## src/rtl/frng_link_responder.sv

```systemverilog
// Fringe ring responder link: buffers the wen token in a small FIFO and forwards it.
// Token toggle statistics exist only when FRNG_LINK_STATS_EN is defined.
module frng_link_responder #(
  parameter int DEPTH   = 4,
  parameter int CNT_W   = 32,
  parameter int LINK_ID = 0
) (
  input  logic             i_clk,
  input  logic             reset_n,
  input  logic             in_valid,
  input  logic             in_bit,
  output logic             in_ready,
  output logic             out_valid,
  output logic             out_bit,
  input  logic             out_ready,
  output logic [CNT_W-1:0] token_cnt,
  output logic [CNT_W-1:0] last_period,
  output logic             benchmark_event,
  output logic [31:0]      link_id
);

  localparam int PTR_W = $clog2(DEPTH);

  logic [DEPTH-1:0] mem;
  logic [PTR_W-1:0] wr_ptr;
  logic [PTR_W-1:0] rd_ptr;
  logic [PTR_W:0]   occ;
  logic             full;
  logic             empty;
  logic             push;
  logic             pop;

  assign full      = (occ == (PTR_W+1)'(DEPTH));
  assign empty     = (occ == '0);
  assign in_ready  = !full;
  assign out_valid = !empty;
  // Gating keeps out_bit at 0 whenever no entry is held, including out of reset.
  assign out_bit   = out_valid & mem[rd_ptr];
  assign push      = in_valid && in_ready;
  assign pop       = out_valid && out_ready;
  assign link_id   = 32'(LINK_ID);

  always_ff @(posedge i_clk) begin
    if (push) mem[wr_ptr] <= in_bit;
  end

  always_ff @(posedge i_clk or negedge reset_n) begin
    if (!reset_n) begin
      wr_ptr <= '0;
      rd_ptr <= '0;
      occ    <= '0;
    end else begin
      if (push) wr_ptr <= wr_ptr + PTR_W'(1);
      if (pop)  rd_ptr <= rd_ptr + PTR_W'(1);
      case ({push, pop})
        2'b10:   occ <= occ + (PTR_W+1)'(1);
        2'b01:   occ <= occ - (PTR_W+1)'(1);
        default: occ <= occ;
      endcase
    end
  end

`ifdef FRNG_LINK_STATS_EN
  typedef enum logic {ST_IDLE, ST_RUN} state_t;

  localparam logic [CNT_W-1:0] CNT_MAX = '1;

  state_t           state;
  logic [CNT_W-1:0] clk_cnt;
  logic             last_bit;
  logic             toggle;

  function automatic logic [CNT_W-1:0] sat_inc(input logic [CNT_W-1:0] v);
    return (v == CNT_MAX) ? v : v + CNT_W'(1);
  endfunction

  assign toggle = pop && (out_bit != last_bit);

  always_ff @(posedge i_clk or negedge reset_n) begin
    if (!reset_n) begin
      state           <= ST_IDLE;
      clk_cnt         <= '0;
      last_bit        <= 1'b0;
      token_cnt       <= '0;
      last_period     <= '0;
      benchmark_event <= 1'b0;
    end else begin
      benchmark_event <= toggle;
      if (pop) last_bit <= out_bit;
      case (state)
        ST_IDLE: begin
          clk_cnt <= '0;
          if (toggle) begin
            state     <= ST_RUN;
            token_cnt <= CNT_W'(1);
          end
        end
        ST_RUN: begin
          if (toggle) begin
            last_period <= sat_inc(clk_cnt);
            clk_cnt     <= '0;
            token_cnt   <= token_cnt + CNT_W'(1);
          end else begin
            clk_cnt <= sat_inc(clk_cnt);
          end
        end
      endcase
    end
  end
`else
  assign token_cnt       = '0;
  assign last_period     = '0;
  assign benchmark_event = 1'b0;
`endif

endmodule

```

## config.mk

```make
export PLATFORM = asap7
export DESIGN_NAME = frng_link_responder
export DESIGN_NICKNAME = d
export VERILOG_FILES = /design/src/rtl/frng_link_responder.sv
export SDC_FILE = /design/constraint.sdc
export NUM_CORES = 1
export LEC_CHECK = 0
export BUFFER_PORTS_ARGS = -buffer_cell BUFx4_ASAP7_75t_R
export CAP_MARGIN = 20
export CORE_ASPECT_RATIO = 1.25
export CORE_UTILIZATION = 30
export CORNER = TC
export CTS_BUF_LIST = BUFx4_ASAP7_75t_R
export DETAILED_ROUTE_END_ITERATION = 16
export GPL_ROUTABILITY_DRIVEN = 0
export SLEW_MARGIN = 5
export SYNTH_ARGS = -nofsm -noshare
export SYNTH_HDL_FRONTEND = slang
export SYNTH_SLANG_ARGS = --single-unit
```

## constraint.sdc

```tcl
# times in ps, capacitances in fF
create_clock -name i_clk -period 431 [get_ports i_clk]
set_input_delay 43.1 -clock i_clk [delete_from_list [all_inputs] [get_ports i_clk]]
set_output_delay 43.1 -clock i_clk [all_outputs]
set_load 1 [all_outputs]
```

## asap7_excerpts/config.mk

```make
# Some lines of asap7/config.mk
# The design's config.mk overrides what is set with ?=.
export DONT_USE_CELLS          = *x1p*_ASAP7* *xp*_ASAP7*
export DONT_USE_CELLS          += SDF* ICG*
export IO_PLACER_H             ?= M4
export IO_PLACER_V             ?= M5
export MIN_ROUTING_LAYER       ?= M2
export MIN_CLK_ROUTING_LAYER   ?= M4
export MAX_ROUTING_LAYER       ?= M7
```

## asap7_excerpts/tech.lef

```lef
# Some lines of asap7/lef/asap7_tech_1x_201209.lef
LAYER M2
  TYPE ROUTING ;
  DIRECTION HORIZONTAL ;
  WIDTH 0.018 ;
  PITCH 0.045 0.036 ;
END M2
LAYER M3
  TYPE ROUTING ;
  DIRECTION VERTICAL ;
  PITCH 0.036 ;
  WIDTH 0.018 ;
END M3
LAYER M4
  TYPE ROUTING ;
  DIRECTION HORIZONTAL ;
  PITCH 0.048 ;
  WIDTH 0.024 ;
END M4
LAYER M5
  TYPE ROUTING ;
  DIRECTION VERTICAL ;
  PITCH 0.048 ;
  WIDTH 0.024 ;
END M5
LAYER M6
  TYPE ROUTING ;
  DIRECTION HORIZONTAL ;
  PITCH 0.064 ;
  WIDTH 0.032 ;
END M6
LAYER M7
  TYPE ROUTING ;
  DIRECTION VERTICAL ;
  PITCH 0.064 ;
  WIDTH 0.032 ;
  TYPE ROUTING ;
  DIRECTION VERTICAL ;
END M7
# Some lines of asap7/lef/asap7sc7p5t_28_R_1x_220121a.lef
SITE asap7sc7p5t
  CLASS CORE ;
  SIZE 0.054 BY 0.270 ;
END asap7sc7p5t
```

## asap7_excerpts/setRC.tcl

```tcl
# Some lines of asap7/setRC.tcl
# kohm/um and fF/um, for estimates until the routed wires are extracted.
set_layer_rc -layer M2 -resistance 4.62311E-02 -capacitance 1.84542E-01
set_layer_rc -layer M3 -resistance 3.63251E-02 -capacitance 1.53955E-01
set_layer_rc -layer M4 -resistance 2.03083E-02 -capacitance 1.89434E-01
set_layer_rc -layer M5 -resistance 1.93005E-02 -capacitance 1.71593E-01
set_layer_rc -layer M6 -resistance 1.18619E-02 -capacitance 1.76146E-01
set_layer_rc -layer M7 -resistance 1.25311E-02 -capacitance 1.47030E-01
set_wire_rc -signal -resistance 3.23151E-02 -capacitance 1.73323E-01
set_wire_rc -clock -resistance 5.13971E-02 -capacitance 1.44549E-01
```

## asap7_excerpts/cells.lib

```liberty
/* Excerpt of the cell library that the flow read, with its values unchanged. Cells: for some kinds
   of gate, the type with the most instances after synthesis of run 1. It also covers part of the
   worst setup path after layout of run 1. Delay tables are given for some arcs of that path, cut to
   the rows and columns near its slews and loads. Of an arc's conditions, only those that set its
   delay on the path are kept. Further tables are examples, with their first few index points only.
   Units and nominal conditions, the same in each file, are given once. Everything else is left out.
   */
/* asap7/lib/NLDM/asap7sc7p5t_INVBUF_RVT_TT_nldm_220122.lib.gz */
library (asap7sc7p5t_INVBUF_RVT_TT_nldm_211120) {
  delay_model : table_lookup;
  capacitive_load_unit (1,ff);
  leakage_power_unit : "1pW";
  time_unit : "1ps";
  voltage_unit : "1V";
  input_threshold_pct_fall : 50;
  input_threshold_pct_rise : 50;
  nom_temperature : 25;
  nom_voltage : 0.7;
  output_threshold_pct_fall : 50;
  output_threshold_pct_rise : 50;
  slew_lower_threshold_pct_fall : 10;
  slew_lower_threshold_pct_rise : 10;
  slew_upper_threshold_pct_fall : 90;
  slew_upper_threshold_pct_rise : 90;
  operating_conditions (PVT_0P7V_25C) {
    process : 1;
    temperature : 25;
    voltage : 0.7;
  }
  lu_table_template (delay_template_7x7_x1) {
    variable_1 : input_net_transition;
    variable_2 : total_output_net_capacitance;
  }
  power_lut_template (power_template_7x7_x1) {
    variable_1 : input_transition_time;
    variable_2 : total_output_net_capacitance;
  }
  cell (BUFx2_ASAP7_75t_R) {
    area : 0.0729;
    leakage_power () {
      value : 136.426;
    }
    pin (Y) {
      direction : output;
      function : "A";
      internal_power () {
        related_pin : "A";
        rise_power (power_template_7x7_x1) {
          index_1 ("5, 10, 20");
          index_2 ("1.44, 2.88, 5.76");
          values ( \
            "0.173793, 0.182104, 0.189609", \
            "0.170148, 0.177769, 0.186268", \
            "0.162561, 0.167426, 0.172883" \
          );
        }
      }
    }
    pin (A) {
      direction : input;
      capacitance : 0.534279;
    }
  }
  cell (BUFx4_ASAP7_75t_R) {
    area : 0.10206;
    pin (Y) {
      direction : output;
      function : "A";
      timing () {
        related_pin : "A";
        timing_sense : positive_unate;
        timing_type : combinational;
        cell_rise (delay_template_7x7_x1) {
          index_1 ("5, 10");
          index_2 ("2.88, 5.76");
          values ( \
            "23.7587, 27.5835", \
            "25.4088, 29.4016" \
          );
        }
      }
    }
    pin (A) {
      direction : input;
      capacitance : 0.538751;
    }
  }
  cell (INVx1_ASAP7_75t_R) {
    area : 0.04374;
    leakage_power () {
      value : 51.1588;
    }
    pin (Y) {
      direction : output;
      function : "!A";
      timing () {
        related_pin : "A";
        timing_sense : negative_unate;
        timing_type : combinational;
        cell_rise (delay_template_7x7_x1) {
          index_1 ("40, 80");
          index_2 ("1.44, 2.88");
          values ( \
            "20.6986, 28.2361", \
            "28.1233, 38.7407" \
          );
        }
      }
    }
    pin (A) {
      direction : input;
      capacitance : 0.619928;
    }
  }
}
/* asap7/lib/NLDM/asap7sc7p5t_OA_RVT_TT_nldm_211120.lib.gz */
library (asap7sc7p5t_OA_RVT_TT_nldm_211120) {
  lu_table_template (delay_template_7x7_x1) {
    variable_1 : input_net_transition;
    variable_2 : total_output_net_capacitance;
  }
  cell (OA21x2_ASAP7_75t_R) {
    area : 0.10206;
    pin (Y) {
      direction : output;
      function : "(A1 * B) + (A2 * B)";
      timing () {
        related_pin : "B";
        timing_sense : positive_unate;
        timing_type : combinational;
        when : "(A1 * !A2)";
        cell_rise (delay_template_7x7_x1) {
          index_1 ("10, 20");
          index_2 ("1.44, 2.88");
          values ( \
            "22.9436, 26.6196", \
            "25.2324, 28.9025" \
          );
        }
      }
    }
    pin (A1) {
      direction : input;
      capacitance : 0.554684;
    }
    pin (A2) {
      direction : input;
      capacitance : 0.584891;
    }
    pin (B) {
      direction : input;
      capacitance : 0.572654;
    }
  }
}
/* asap7/lib/NLDM/asap7sc7p5t_SEQ_RVT_TT_nldm_220123.lib */
library (asap7sc7p5t_SEQ_RVT_TT_nldm_220123) {
  lu_table_template (delay_template_7x7) {
    variable_1 : input_net_transition;
    variable_2 : total_output_net_capacitance;
  }
  power_lut_template (passive_power_template_7x1) {
    variable_1 : input_transition_time;
  }
  cell (DFFASRHQNx1_ASAP7_75t_R) {
    area : 0.37908;
    leakage_power () {
      value : 288.555;
    }
    pin (QN) {
      direction : output;
      function : "IQN";
      timing () {
        related_pin : "CLK";
        timing_sense : non_unate;
        timing_type : rising_edge;
        cell_fall (delay_template_7x7) {
          index_1 ("10, 20, 40");
          index_2 ("2.88, 5.76");
          values ( \
            "68.9454, 82.3745", \
            "72.3062, 85.7377", \
            "77.9739, 91.4094" \
          );
        }
      }
    }
    pin (CLK) {
      direction : input;
      capacitance : 0.462899;
      internal_power () {
        when : "(!D * !RESETN * !SETN * !QN)";
        rise_power (passive_power_template_7x1) {
          index_1 ("5, 10");
          values ( \
            "0.267014, 0.264108" \
          );
        }
      }
    }
    pin (D) {
      direction : input;
      capacitance : 0.561679;
    }
    pin (RESETN) {
      direction : input;
      capacitance : 0.73979;
    }
    pin (SETN) {
      direction : input;
      capacitance : 1.07945;
    }
    ff (IQN,IQNN) {
      clear : "!SETN";
      clocked_on : "CLK";
      next_state : "!D";
      preset : "!RESETN";
    }
  }
}
/* asap7/lib/NLDM/asap7sc7p5t_SIMPLE_RVT_TT_nldm_211120.lib.gz */
library (asap7sc7p5t_SIMPLE_RVT_TT_nldm_211120) {
  lu_table_template (delay_template_7x7_x1) {
    variable_1 : input_net_transition;
    variable_2 : total_output_net_capacitance;
  }
  cell (NAND2x1_ASAP7_75t_R) {
    area : 0.08748;
    leakage_power () {
      value : 91.2355;
    }
    pin (Y) {
      direction : output;
      function : "(!A) + (!B)";
    }
    pin (A) {
      direction : input;
      capacitance : 0.990183;
    }
    pin (B) {
      direction : input;
      capacitance : 0.990331;
    }
  }
  cell (OR2x2_ASAP7_75t_R) {
    area : 0.08748;
    pin (Y) {
      direction : output;
      function : "(A) + (B)";
      timing () {
        related_pin : "A";
        timing_sense : positive_unate;
        timing_type : combinational;
        cell_rise (delay_template_7x7_x1) {
          index_1 ("20, 40, 80");
          index_2 ("2.88, 5.76, 11.52");
          values ( \
            "27.2537, 33.3505, 44.9818", \
            "33.2585, 39.3659, 51.0192", \
            "41.5903, 47.7519, 59.4375" \
          );
        }
      }
    }
    pin (A) {
      direction : input;
      capacitance : 0.506717;
    }
    pin (B) {
      direction : input;
      capacitance : 0.520764;
    }
  }
}
```

Use of the excerpt's cells after synthesis of run 1
{"cell_type": "BUFx2", "count": 97, "area_um2": 7.071}
{"cell_type": "INVx1", "count": 10, "area_um2": 0.437}
{"cell_type": "NAND2x1", "count": 8, "area_um2": 0.700}
{"cell_type": "DFFASRHQNx1", "count": 7, "area_um2": 2.654}
{"cell_type": "OR2x2", "count": 3, "area_um2": 0.262}
{"cell_type": "OA21x2", "count": 1, "area_um2": 0.102}
{"cell_type": "types not in the excerpt (17)", "count": 39, "area_um2": 5.001}
{"cell_type": "total", "count": 165, "area_um2": 16.228}

Slew, load and delay along the final worst setup path of run 1
With extracted wires. A load is pins plus wire; the timer also models wire resistance, so a delay can differ from the table's value at that load.
{"block": "layout_launch", "kind": "flip-flop to output port", "launch_clock_arrival_ps": 47.2}
{"cell_type": "DFFASRHQNx1", "arc": "CLK->QN", "edge_in_out": "rise->fall", "input_wire_delay_ps": 0.0, "in_slew_ps": 15.2, "output_load_fF": 4.09, "cell_delay_ps": 76.2, "t_out_ps": 123.4}
{"cell_type": "INVx1", "arc": "A->Y", "edge_in_out": "fall->rise", "input_wire_delay_ps": 0.3, "in_slew_ps": 47.7, "output_load_fF": 2.23, "cell_delay_ps": 26.5, "t_out_ps": 150.2}
{"cell_type": "OR2x2", "arc": "A->Y", "edge_in_out": "rise->rise", "input_wire_delay_ps": 0.1, "in_slew_ps": 31.6, "output_load_fF": 3.04, "cell_delay_ps": 31.0, "t_out_ps": 181.3}
{"cell_type": "OA21x2", "arc": "B->Y", "edge_in_out": "rise->rise", "input_wire_delay_ps": 0.3, "in_slew_ps": 18.3, "output_load_fF": 0.68, "cell_delay_ps": 22.9, "t_out_ps": 204.5}
{"cell_type": "BUFx4", "arc": "A->Y", "edge_in_out": "rise->rise", "input_wire_delay_ps": 0.1, "in_slew_ps": 8.9, "output_load_fF": 1.21, "cell_delay_ps": 22.7, "t_out_ps": 227.3}
{"block": "layout_capture", "t_arrival_ps": 227.5, "t_required_ps": 387.9, "path_slack_ps": 160.4}

==> metrics, run 1 <==
status completed; Pre-antenna DRT Iters 2; Worst-Margin Slew 51.63 ps; critical path required time 388 ps; final setup violation count 0; Final min period 270.6 ps; DP Cell Count 235; Commonest cells post-synth 97 x BUFx2, 10 x INVx1, 8 x NAND2x1; Crit. End Element primary output; Routed Antenna Nets 0; Yosys warning count 1; worst setup margin 160.4 ps; row cnt 30; post-cts resize count 0; busiest grt layer M2; post-synthesis cell area 16.23 um^2; P_leak 0.008149 uW; CP Launch Type flop; unrepaired setup endpoints after global routing no; max frequency 3696 MHz; Boundary Pins 105; cell family with most CP delay flip-flops; # hold bufs at CTS 1; slowest stage delay, CP 76 ps; PwrDens 10800 mW/mm^2; MaxCap Viol Count 0; final WL 265 um; Tcrit/Tclk final 0.6277; # clock sinks 11; global route total overflow 0; setup TNS 0 ps; Area Overhead vs Synth 0.2668%; final antenna diode count 0; M4 GRT Util 0.03719; Initial Utilization 0.3066; Syn Inst Count 165; Slowest cell on crit path DFFASRHQNx1; register area share after synthesis 0.2354; later-pin clock latency in the skew report 47 ps; overall routing resource usage 0.03579; Die Span Y 10.22 um; global-route wire length before repair 397 um; Via Count 917; Placed Instance Area 15.79 um^2; die area 87.69 um^2; maximum vdd ir drop 1.580 mV; syn avg cell area 0.09835 um^2; Async SR Flop Fraction 0.6364; Post-synth top flop DFFASRHQNx1; largest net degree at the start of global routing 8; #FFs+latches synth 11; Clock Path Buffers 2; cell taking the most area after synthesis BUFx2; hold crit path type input pin to async pin; top post-synthesis cells by area BUFx2 44%, DFFASRHQNx1 16%, DFFHQNx1 7.2%; Yosys cell types 23; WL M3 86 um; DR iter-0 viols 11; final cell count without fillers 240; DR vias/cell 3.821; Critical Path, Cell by Cell INVx1, OR2x2, OA21x2, BUFx4; WL M2 91 um; worst relative slew slack 0.8387; M3 GRT Util 0.04848; critical path arrival 227 ps; CTS H-Tree Depth 1; clk slew on worst S/H paths 15 ps; CTS Buf Count 3; die width 8.578 um; Post-Place Worst Slack 212.7 ps; core area 52.93 um^2; M4 wire length 46 um; top-count cell post-synth BUFx2; Worst R2R Path Depth 4; GR M2 Demand/Resource 0.06711; placed wire-length estimate 241 um; layout cell share with drive strength beyond 1 0.1611; Design Area, Final 16.27 um^2; Layout fillers 306; critical path buffer and inverter count 2; top cell type's share of synthesized area 0.4358; Slew Limit Fails 0; port buffer count 7; Crit path depth 4; vias in the first global route 969; layout net count 186; maximum fanout along the worst path 6; CTS tree done; DRC errors left 0; drt wl/cell 1.104 um; critical path class flop to primary output; Max Clock Skew 1.313 ps; Final Hold Fails 0; postcts setup bufs 0; clock root buffer BUFx4
registers in the layout, indices dropped and copies added (netlist names):
signal / count
mem: 4
occ: 3
rd_ptr: 2
wr_ptr: 2
layer usage:
| metal | share of wire | vias to the layer above |
|---|---|---|
| M6 | 0 | 0 |
| M4 | 0.17 | 48 |
| M5 | 0.15 | 0 |
| M2 | 0.34 | 412 |
| M3 | 0.32 | 121 |
| M7 | 0 | - |
| M1 | - | 336 |
worst paths after layout:
check                                from   endpoint  slack (ps)
max in group asynchronous         reset_n     occ[0]         409
worst min register to register  rd_ptr[1]  rd_ptr[1]          63
worst max-delay path               occ[2]    out_bit         160
worst min-delay path              reset_n  rd_ptr[1]           8
worst max register to register     occ[2]  rd_ptr[1]         219
min in group i_clk                 in_bit     mem[0]          28
logic make-up (layout without fill, tap and decap cells):
kind of cell | count (synthesis) | count (layout) | share of synthesized area
DFF | 11 | 11 | 0.2354
and+or+nand+nor | 23 | 23 | 0.1330
other | 2 | 104 | 0.005391
AOI/OAI and AO/OA | 16 | 16 | 0.1051
buffers and inverters | 109 | 22 | 0.4807
xor gates and xnor gates | 4 | 4 | 0.04043
cells in the final DEF (no fill, tap or decap), types with 3 or more instances in the layout:
| master | count |
|---|---|
| DFFASRHQNx1 | 7 |
| AND3x1 | 5 |
| AO21x1 | 5 |
| OA211x2 | 5 |
| TIEHIx1 | 7 |
| NAND2x1 | 8 |
| AND2x2 | 3 |
| INVx1 | 10 |
| DFFHQNx1 | 4 |
| XNOR2x2 | 3 |
| TIELOx1 | 97 |
| BUFx4 | 11 |
| AOI21x1 | 3 |
| OR2x2 | 3 |
where the power goes:
group,total (uW),switching (uW),internal [uW]
combinational,79.6,35.7,43.9
sequential,69.9,16.4,53.5
clock,26.3,9.72,16.5
per-stage QoR:
step / utilization / hold slack (ps) / power, uW
after floorplan: - / 21.94 / 154.2
after global placement: 0.2983 / 44.26 / 149.3
after detailed placement: 0.2983 / 44.25 / 150.2
after CTS: 0.3074 / 7.518 / 176.4
after global routing: 0.3074 / 7.682 / 183.6
final: 0.3074 / 7.845 / 175.8
worst register-to-register path, delay by kind of cell (launching register included):
| family | cells | stage delay (ps) |
|---|---|---|
| flip-flops | 1 | 76 |
| AND/OR/NAND/NOR | 2 | 66 |
| buffers and inverters | 1 | 27 |
| XOR/XNOR | 1 | 25 |
cell type report:
class,instances,area [um^2],share of cell area
repair buffers,8,0.7873,0.04839
inverters,10,0.4374,0.02688
tie cells,104,4.549,0.2796
well taps,60,1.750,0.1075
multi-input cells,43,4.520,0.2778
flip-flops and latches,11,3.820,0.2348
clock buffers,4,0.4082,0.02509
No activity file was read; power rests on OpenSTA's default activity.
==> inputs of run 2 (changes only) <==
Clock period 431 ps to 250 ps, I/O delays scaled along.
==> run 2 against run 1 <==
Critical path depth did not move. Critical endpoint unchanged. First-iteration DRC count rose by 36%. Routed wire length grew 4.5%. Via count grew 4.6%. Flip-flop and latch count is the same. Cell count up 1.7%. Count of clock-buffer cells in the layout stayed put. Global-route usage rose by 0.19 points. Non-clock buffer count is 4 higher. Sequential share of layout area is 0.53 points lower. Highest routed layer unchanged. Combinational power up 95%. Clock power is 76% higher.
==> metrics, run 2 (synthesis results as in run 1) <==
DP Cell Count 236 (was 235); Worst R2R Path Depth 5 (was 4); vias in the first global route 1005 (was 969); layout cell share with drive strength beyond 1 0.1793 (was 0.1611); DRC errors left 0 (unchanged); DR vias/cell 3.930 (was 3.821); setup TNS 0 ps (unchanged); Boundary Pins 105 (unchanged); max frequency 4145 MHz; critical path arrival 216 ps (was 227 ps); Top reg by flops mem (unchanged); Clock Path Buffers 2 (unchanged); PwrDens 19050 mW/mm^2 (was 10800 mW/mm^2); commonest non-fill, non-tap cell in the layout TIELOx1 (unchanged); layout net count 190 (was 186); MaxCap Viol Count 0 (unchanged); DR iter-0 viols 15 (was 11); Worst-Margin Slew 52.47 ps (was 51.63 ps); status completed (unchanged); maximum vdd ir drop 2.948 mV (was 1.580 mV); largest net degree at the start of global routing 8 (unchanged); global-route wire length before repair 412 um (was 397 um); critical path class flop to primary output (unchanged); CTS H-Tree Depth 1 (unchanged); biggest regs mem (4), occ (3) (unchanged); hold crit path type input pin to async pin (unchanged); worst setup margin 8.758 ps (was 160.4 ps); CTS Buf Count 3 (unchanged); die area 87.69 um^2 (unchanged); Via Count 959 (was 917); clk slew on worst S/H paths 16 ps (was 15 ps); Final min period 241.2 ps; Final Hold Fails 0 (unchanged); maximum fanout along the worst path 5 (was 6); final cell count without fillers 244 (was 240); Routed Antenna Nets 0 (unchanged); most frequent cells in the layout 97 x TIELOx1, 10 x INVx1, 10 x BUFx4 (was 97 x TIELOx1, 11 x BUFx4, 10 x INVx1); Reg-to-Reg Start occ[0] (was occ[2]); Slew Limit Fails 0 (unchanged); Pre-antenna DRT Iters 2 (unchanged); Initial Utilization 0.3066 (unchanged); global route total overflow 0 (unchanged); final WL 277 um (was 265 um); worst relative slew slack 0.8360 (was 0.8387); Layout fillers 307 (was 306); final antenna diode count 0 (unchanged); Area Overhead vs Synth 2.603% (was 0.2668%); CTS tree done (unchanged); unrepaired setup endpoints after global routing no (unchanged); Max Clock Skew 2.070 ps (was 1.313 ps); clock root buffer BUFx4 (unchanged); Post-Place Worst Slack 34.73 ps (was 212.7 ps); critical path required time 225 ps (was 388 ps); overall routing resource usage 0.03767 (was 0.03579); drt wl/cell 1.135 um (was 1.104 um); r2r setup slk 35 ps (was 219 ps); max reg flops 4 (unchanged); CP Launch Type flop (unchanged); die width 8.578 um (unchanged); core area 52.93 um^2 (unchanged); Crit. End Element primary output (unchanged); final setup violation count 0 (unchanged); port buffer count 7 (unchanged); Die Span Y 10.22 um (unchanged); Tcrit/Tclk final 0.9650; Hold WS 8.464 ps (was 7.845 ps); placed wire-length estimate 239.6 um (was 241 um); later-pin clock latency in the skew report 48 ps (was 47 ps); r2r endpoint occ[2] (was rd_ptr[1]); # clock sinks 11 (unchanged); P_leak 0.008727 uW (was 0.008149 uW); row cnt 30 (unchanged)
run 2: changes by cell type in the layout (fill, tap and decap cells not counted), sizes merged:
| cell | change |
|---|---|
| BUF | +4 |
run 2: report_power, final:
| group | switching [uW] | leakage [uW] | internal (uW) | total, uW |
|---|---|---|---|---|
| logic | 69.7 | 0.00611 | 85.5 | 155 |
| clock network | 17.9 | 0.000477 | 28.5 | 46.4 |
| registers | 23.4 | 0.00214 | 92.1 | 116 |
run 2: stage by stage:
step	utilization	power [uW]	area (um^2)
after global routing	0.3146	331.6	16.65
after detailed placement	0.3000	260.3	15.88
after floorplan	-	265.8	20.69
final	0.3146	317.1	16.65
after global placement	0.3000	258.9	15.88
after CTS	0.3138	313.9	16.61
run 2: routing by layer:
layer  track usage  wire length [um]  part of all wire
M7               0                 0                 0
M6               0                 0                 0
M5         0.03582                43              0.16
M4         0.03535                49              0.18
M3         0.04663                89              0.32
M2         0.07474                94              0.34
run 2: repair_timing:
| item | in CTS | in global routing |
|---|---|---|
| cloned | 0 | 0 |
| hold endpoints to repair | 7 | 0 |
| gates resized for setup | 0 | 2 |
| setup buffers | 2 | 0 |
| hold buffers | 2 | 0 |
| endpoints found under the setup margin | 1 | 1 |
| pin swaps | 0 | 3 |
run 2: critical path: stages, from the launching register on:
cell         delay (ps)
DFFASRHQNx1          75
NAND2x1              13
OA211x2              37
OA21x2               25
BUFx6f               17
run 2: cell type report:
cell class,count,area (um^2),share of cell area
repair buffers,12,1.166,0.07005
multi-input cells,43,4.520,0.2715
tie cells,104,4.549,0.2732
inverters,10,0.4374,0.02627
well taps,60,1.750,0.1051
flip-flops and latches,11,3.820,0.2294
clock buffers,4,0.4082,0.02452
run 2: worst max-delay path by stage:
| stage | cells after the start | slack, ps | end | startpoint |
|---|---|---|---|---|
| 3_5_place_dp | 4 | 35 | rd_ptr[1] | occ[0] |
| 3_3_place_gp | 4 | 38 | rd_ptr[1] | occ[0] |
| 5_1_grt | 4 | 0.1 | out_bit | rd_ptr[0] |
| 6_report | 4 | 9 | out_bit | rd_ptr[0] |
| 4_1_cts | 4 | 1 | out_bit | rd_ptr[0] |
| 2_1_floorplan | 5 | 29 | rd_ptr[1] | occ[0] |
==> inputs of run 3 (changes only) <==
Settings changed: CTS_BUF_LIST BUFx4_ASAP7_75t_R to default.
==> run 3 against run 2 <==
Routed wire length decreased by 1.1%. Flip-flop and latch count unchanged. Clock power decreased by 26%. Setup slack improved by 2.5 ps. Cell count increased by 0.82%. Sequential share of layout area about the same.
==> metrics, run 3 (synthesis results as in run 1) <==
overall routing resource usage 0.03717 (was 0.03767); Final min period 238.7 ps (was 241.2 ps); final cell count without fillers 246 (was 244); global-route wire length before repair 408 um (was 412 um); die width 8.578 um (unchanged); CTS Buf Count 3 (unchanged); Hold WS 13.16 ps (was 8.464 ps); final WL 274 um (was 277 um); Die Span Y 10.22 um (unchanged); CTS tree done (unchanged); GR M2 Demand/Resource 0.07515 (was 0.07474); CP Launch Point occ[0] (was rd_ptr[0]); critical path buffer and inverter count 1 (unchanged); unrepaired setup endpoints after global routing no (unchanged); die area 87.69 um^2 (unchanged); WL M2 94 um (unchanged); Routed Antenna Nets 0 (unchanged); Tcrit/Tclk final 0.9550 (was 0.9650); # clock sinks 11 (unchanged); PwrDens 18510 mW/mm^2 (was 19050 mW/mm^2); CP Launch Type flop (unchanged); sw power 112.2 uW (was 111.0 uW); status completed (unchanged); commonest non-fill, non-tap cell in the layout TIELOx1 (unchanged); Internal 196.5 uW (was 206.2 uW); Critical Path, Cell by Cell NAND2x1, OR2x2, OA21x2, BUFx4f (was NAND2x1, OA211x2, OA21x2, BUFx6f); switch share 0.3634 (was 0.3499); CTS H-Tree Depth 1 (unchanged); DR iter-0 viols 12 (was 15); placed wire-length estimate 239.6 um (unchanged); Via Count 944 (was 959); largest net degree at the start of global routing 8 (unchanged); Worst R2R Path Depth 4 (was 5); max reg flops 4 (unchanged); worst relative slew slack 0.8371 (was 0.8360); max frequency 4188 MHz (was 4145 MHz); WL M3 87 um (was 89 um); Max Clock Skew 2.793 ps (was 2.070 ps); M3 GRT Util 0.04515 (was 0.04663); layout net count 192 (was 190); Reg-to-Reg Start occ[0] (unchanged); total power 308.8 uW (was 317.1 uW); maximum fanout along the worst path 4 (was 5); Slowest cell on crit path DFFASRHQNx1 (unchanged); r2r setup slk 42 ps (was 35 ps); drt wl/cell 1.114 um (was 1.135 um); later-pin clock latency in the skew report 41 ps (was 48 ps); global route total overflow 0 (unchanged); Pre-antenna DRT Iters 4 (was 2); row cnt 30 (unchanged); Initial Utilization 0.3066 (unchanged); M4 wire length 49 um (unchanged); combinational power share 0.508 (was 0.489); Worst-Margin Slew 52.14 ps (was 52.47 ps); vias in the first global route 989 (was 1005); slowest stage delay, CP 75 ps (about the same); DR vias/cell 3.837 (was 3.930); Clock Path Buffers 2 (unchanged); critical path class flop to primary output (unchanged); Slew Limit Fails 0 (unchanged); maximum vdd ir drop 3.076 mV (was 2.948 mV); clock root buffer BUFx2 (was BUFx4); P_leak 0.008676 uW (was 0.008727 uW); DRC errors left 0 (unchanged); Area Overhead vs Synth 2.782% (was 2.603%); Post-Place Worst Slack 34.73 ps (unchanged); setup TNS 0 ps (unchanged); MaxCap Viol Count 0 (unchanged); final setup violation count 0 (unchanged); clock group share of total power 0.111 (was 0.146); DP Cell Count 236 (unchanged); layout cell share with drive strength beyond 1 0.1882 (was 0.1793); critical path arrival 214 ps (was 216 ps); busiest grt layer M2 (unchanged); port buffer count 7 (unchanged); r2r endpoint rd_ptr[1] (was occ[2]); core area 52.93 um^2 (unchanged); Crit. End Element primary output (unchanged); critical path required time 225 ps (about the same); final antenna diode count 0 (unchanged); biggest regs mem (4), occ (3) (unchanged); Final Hold Fails 0 (unchanged); worst setup margin 11.25 ps (was 8.758 ps); Top reg by flops mem (unchanged); clk slew on worst S/H paths 22 ps (was 16 ps); sequential share of power 0.382 (was 0.364); most frequent cells in the layout 97 x TIELOx1, 10 x INVx1, 8 x NAND2x1 (was 97 x TIELOx1, 10 x INVx1, 10 x BUFx4); M4 GRT Util 0.03398 (was 0.03535); hold crit path type input pin to async pin (unchanged); Boundary Pins 105 (unchanged); cell family with most CP delay flip-flops (unchanged)
run 3: cell types whose count changed in the layout (fill, tap and decap cells not counted):
cell    before  now
BUFx2        2    6
BUFx3        3    5
BUFx4       10    6
BUFx4f       0    1
BUFx6f       1    0
run 3: how the worst max path moves through the flow:
stage	depth (start not counted)	slack [ps]	end
after floorplan	5	29	rd_ptr[1]
final	4	11	out_bit
after CTS	4	1	out_bit
after detailed placement	4	35	rd_ptr[1]
after global placement	4	38	rd_ptr[1]
after global routing	4	3	out_bit
run 3: power by group through the flow:
stage / clock network (uW) / logic [uW] / registers [uW]
3_3_place_gp: 0 / 137 / 121
4_1_cts: 34.7 / 140 / 120
2_1_floorplan: 0 / 147 / 119
5_1_grt: 37.1 / 166 / 120
6_report: 34.2 / 157 / 118
3_5_place_dp: 0 / 139 / 122
run 3: area by class of cell:
class,count,area [um^2]
fill,300,36.25
clock buffer,4,0.2916
tie,104,4.549
tap,60,1.750
timing repair buffer,14,1.312
inverter,10,0.4374
multi-input combinational,43,4.520
sequential,11,3.820
run 3: per-layer routing:
| metal | share of wire | vias to the layer above |
|---|---|---|
| M7 | 0 | - |
| M6 | 0 | 0 |
| M5 | 0.16 | 0 |
| M4 | 0.18 | 51 |
| M3 | 0.32 | 120 |
| M2 | 0.34 | 425 |
| M1 | - | 348 |
run 3: what timing repair did:
| item | CTS | global route |
|---|---|---|
| setup buffers | 0 | 4 |
| endpoints found under the hold margin | 7 | 0 |
| gates resized for setup | 0 | 1 |
| setup endpoints to repair | 0 | 1 |
| hold buffers | 2 | 0 |
run 3: tightest hold or removal path: cells and delay by family:
kind | cells | cell delay, ps
buf+inv | 3 | 61
run 3: through the flow:
stage | instance area [um^2] | utilization
4_1_cts | 16.32 | 0.3083
3_3_place_gp | 15.88 | 0.3000
5_1_grt | 16.68 | 0.3152
3_5_place_dp | 15.88 | 0.3000
2_1_floorplan | 20.69 | -
6_report | 16.68 | 0.3152
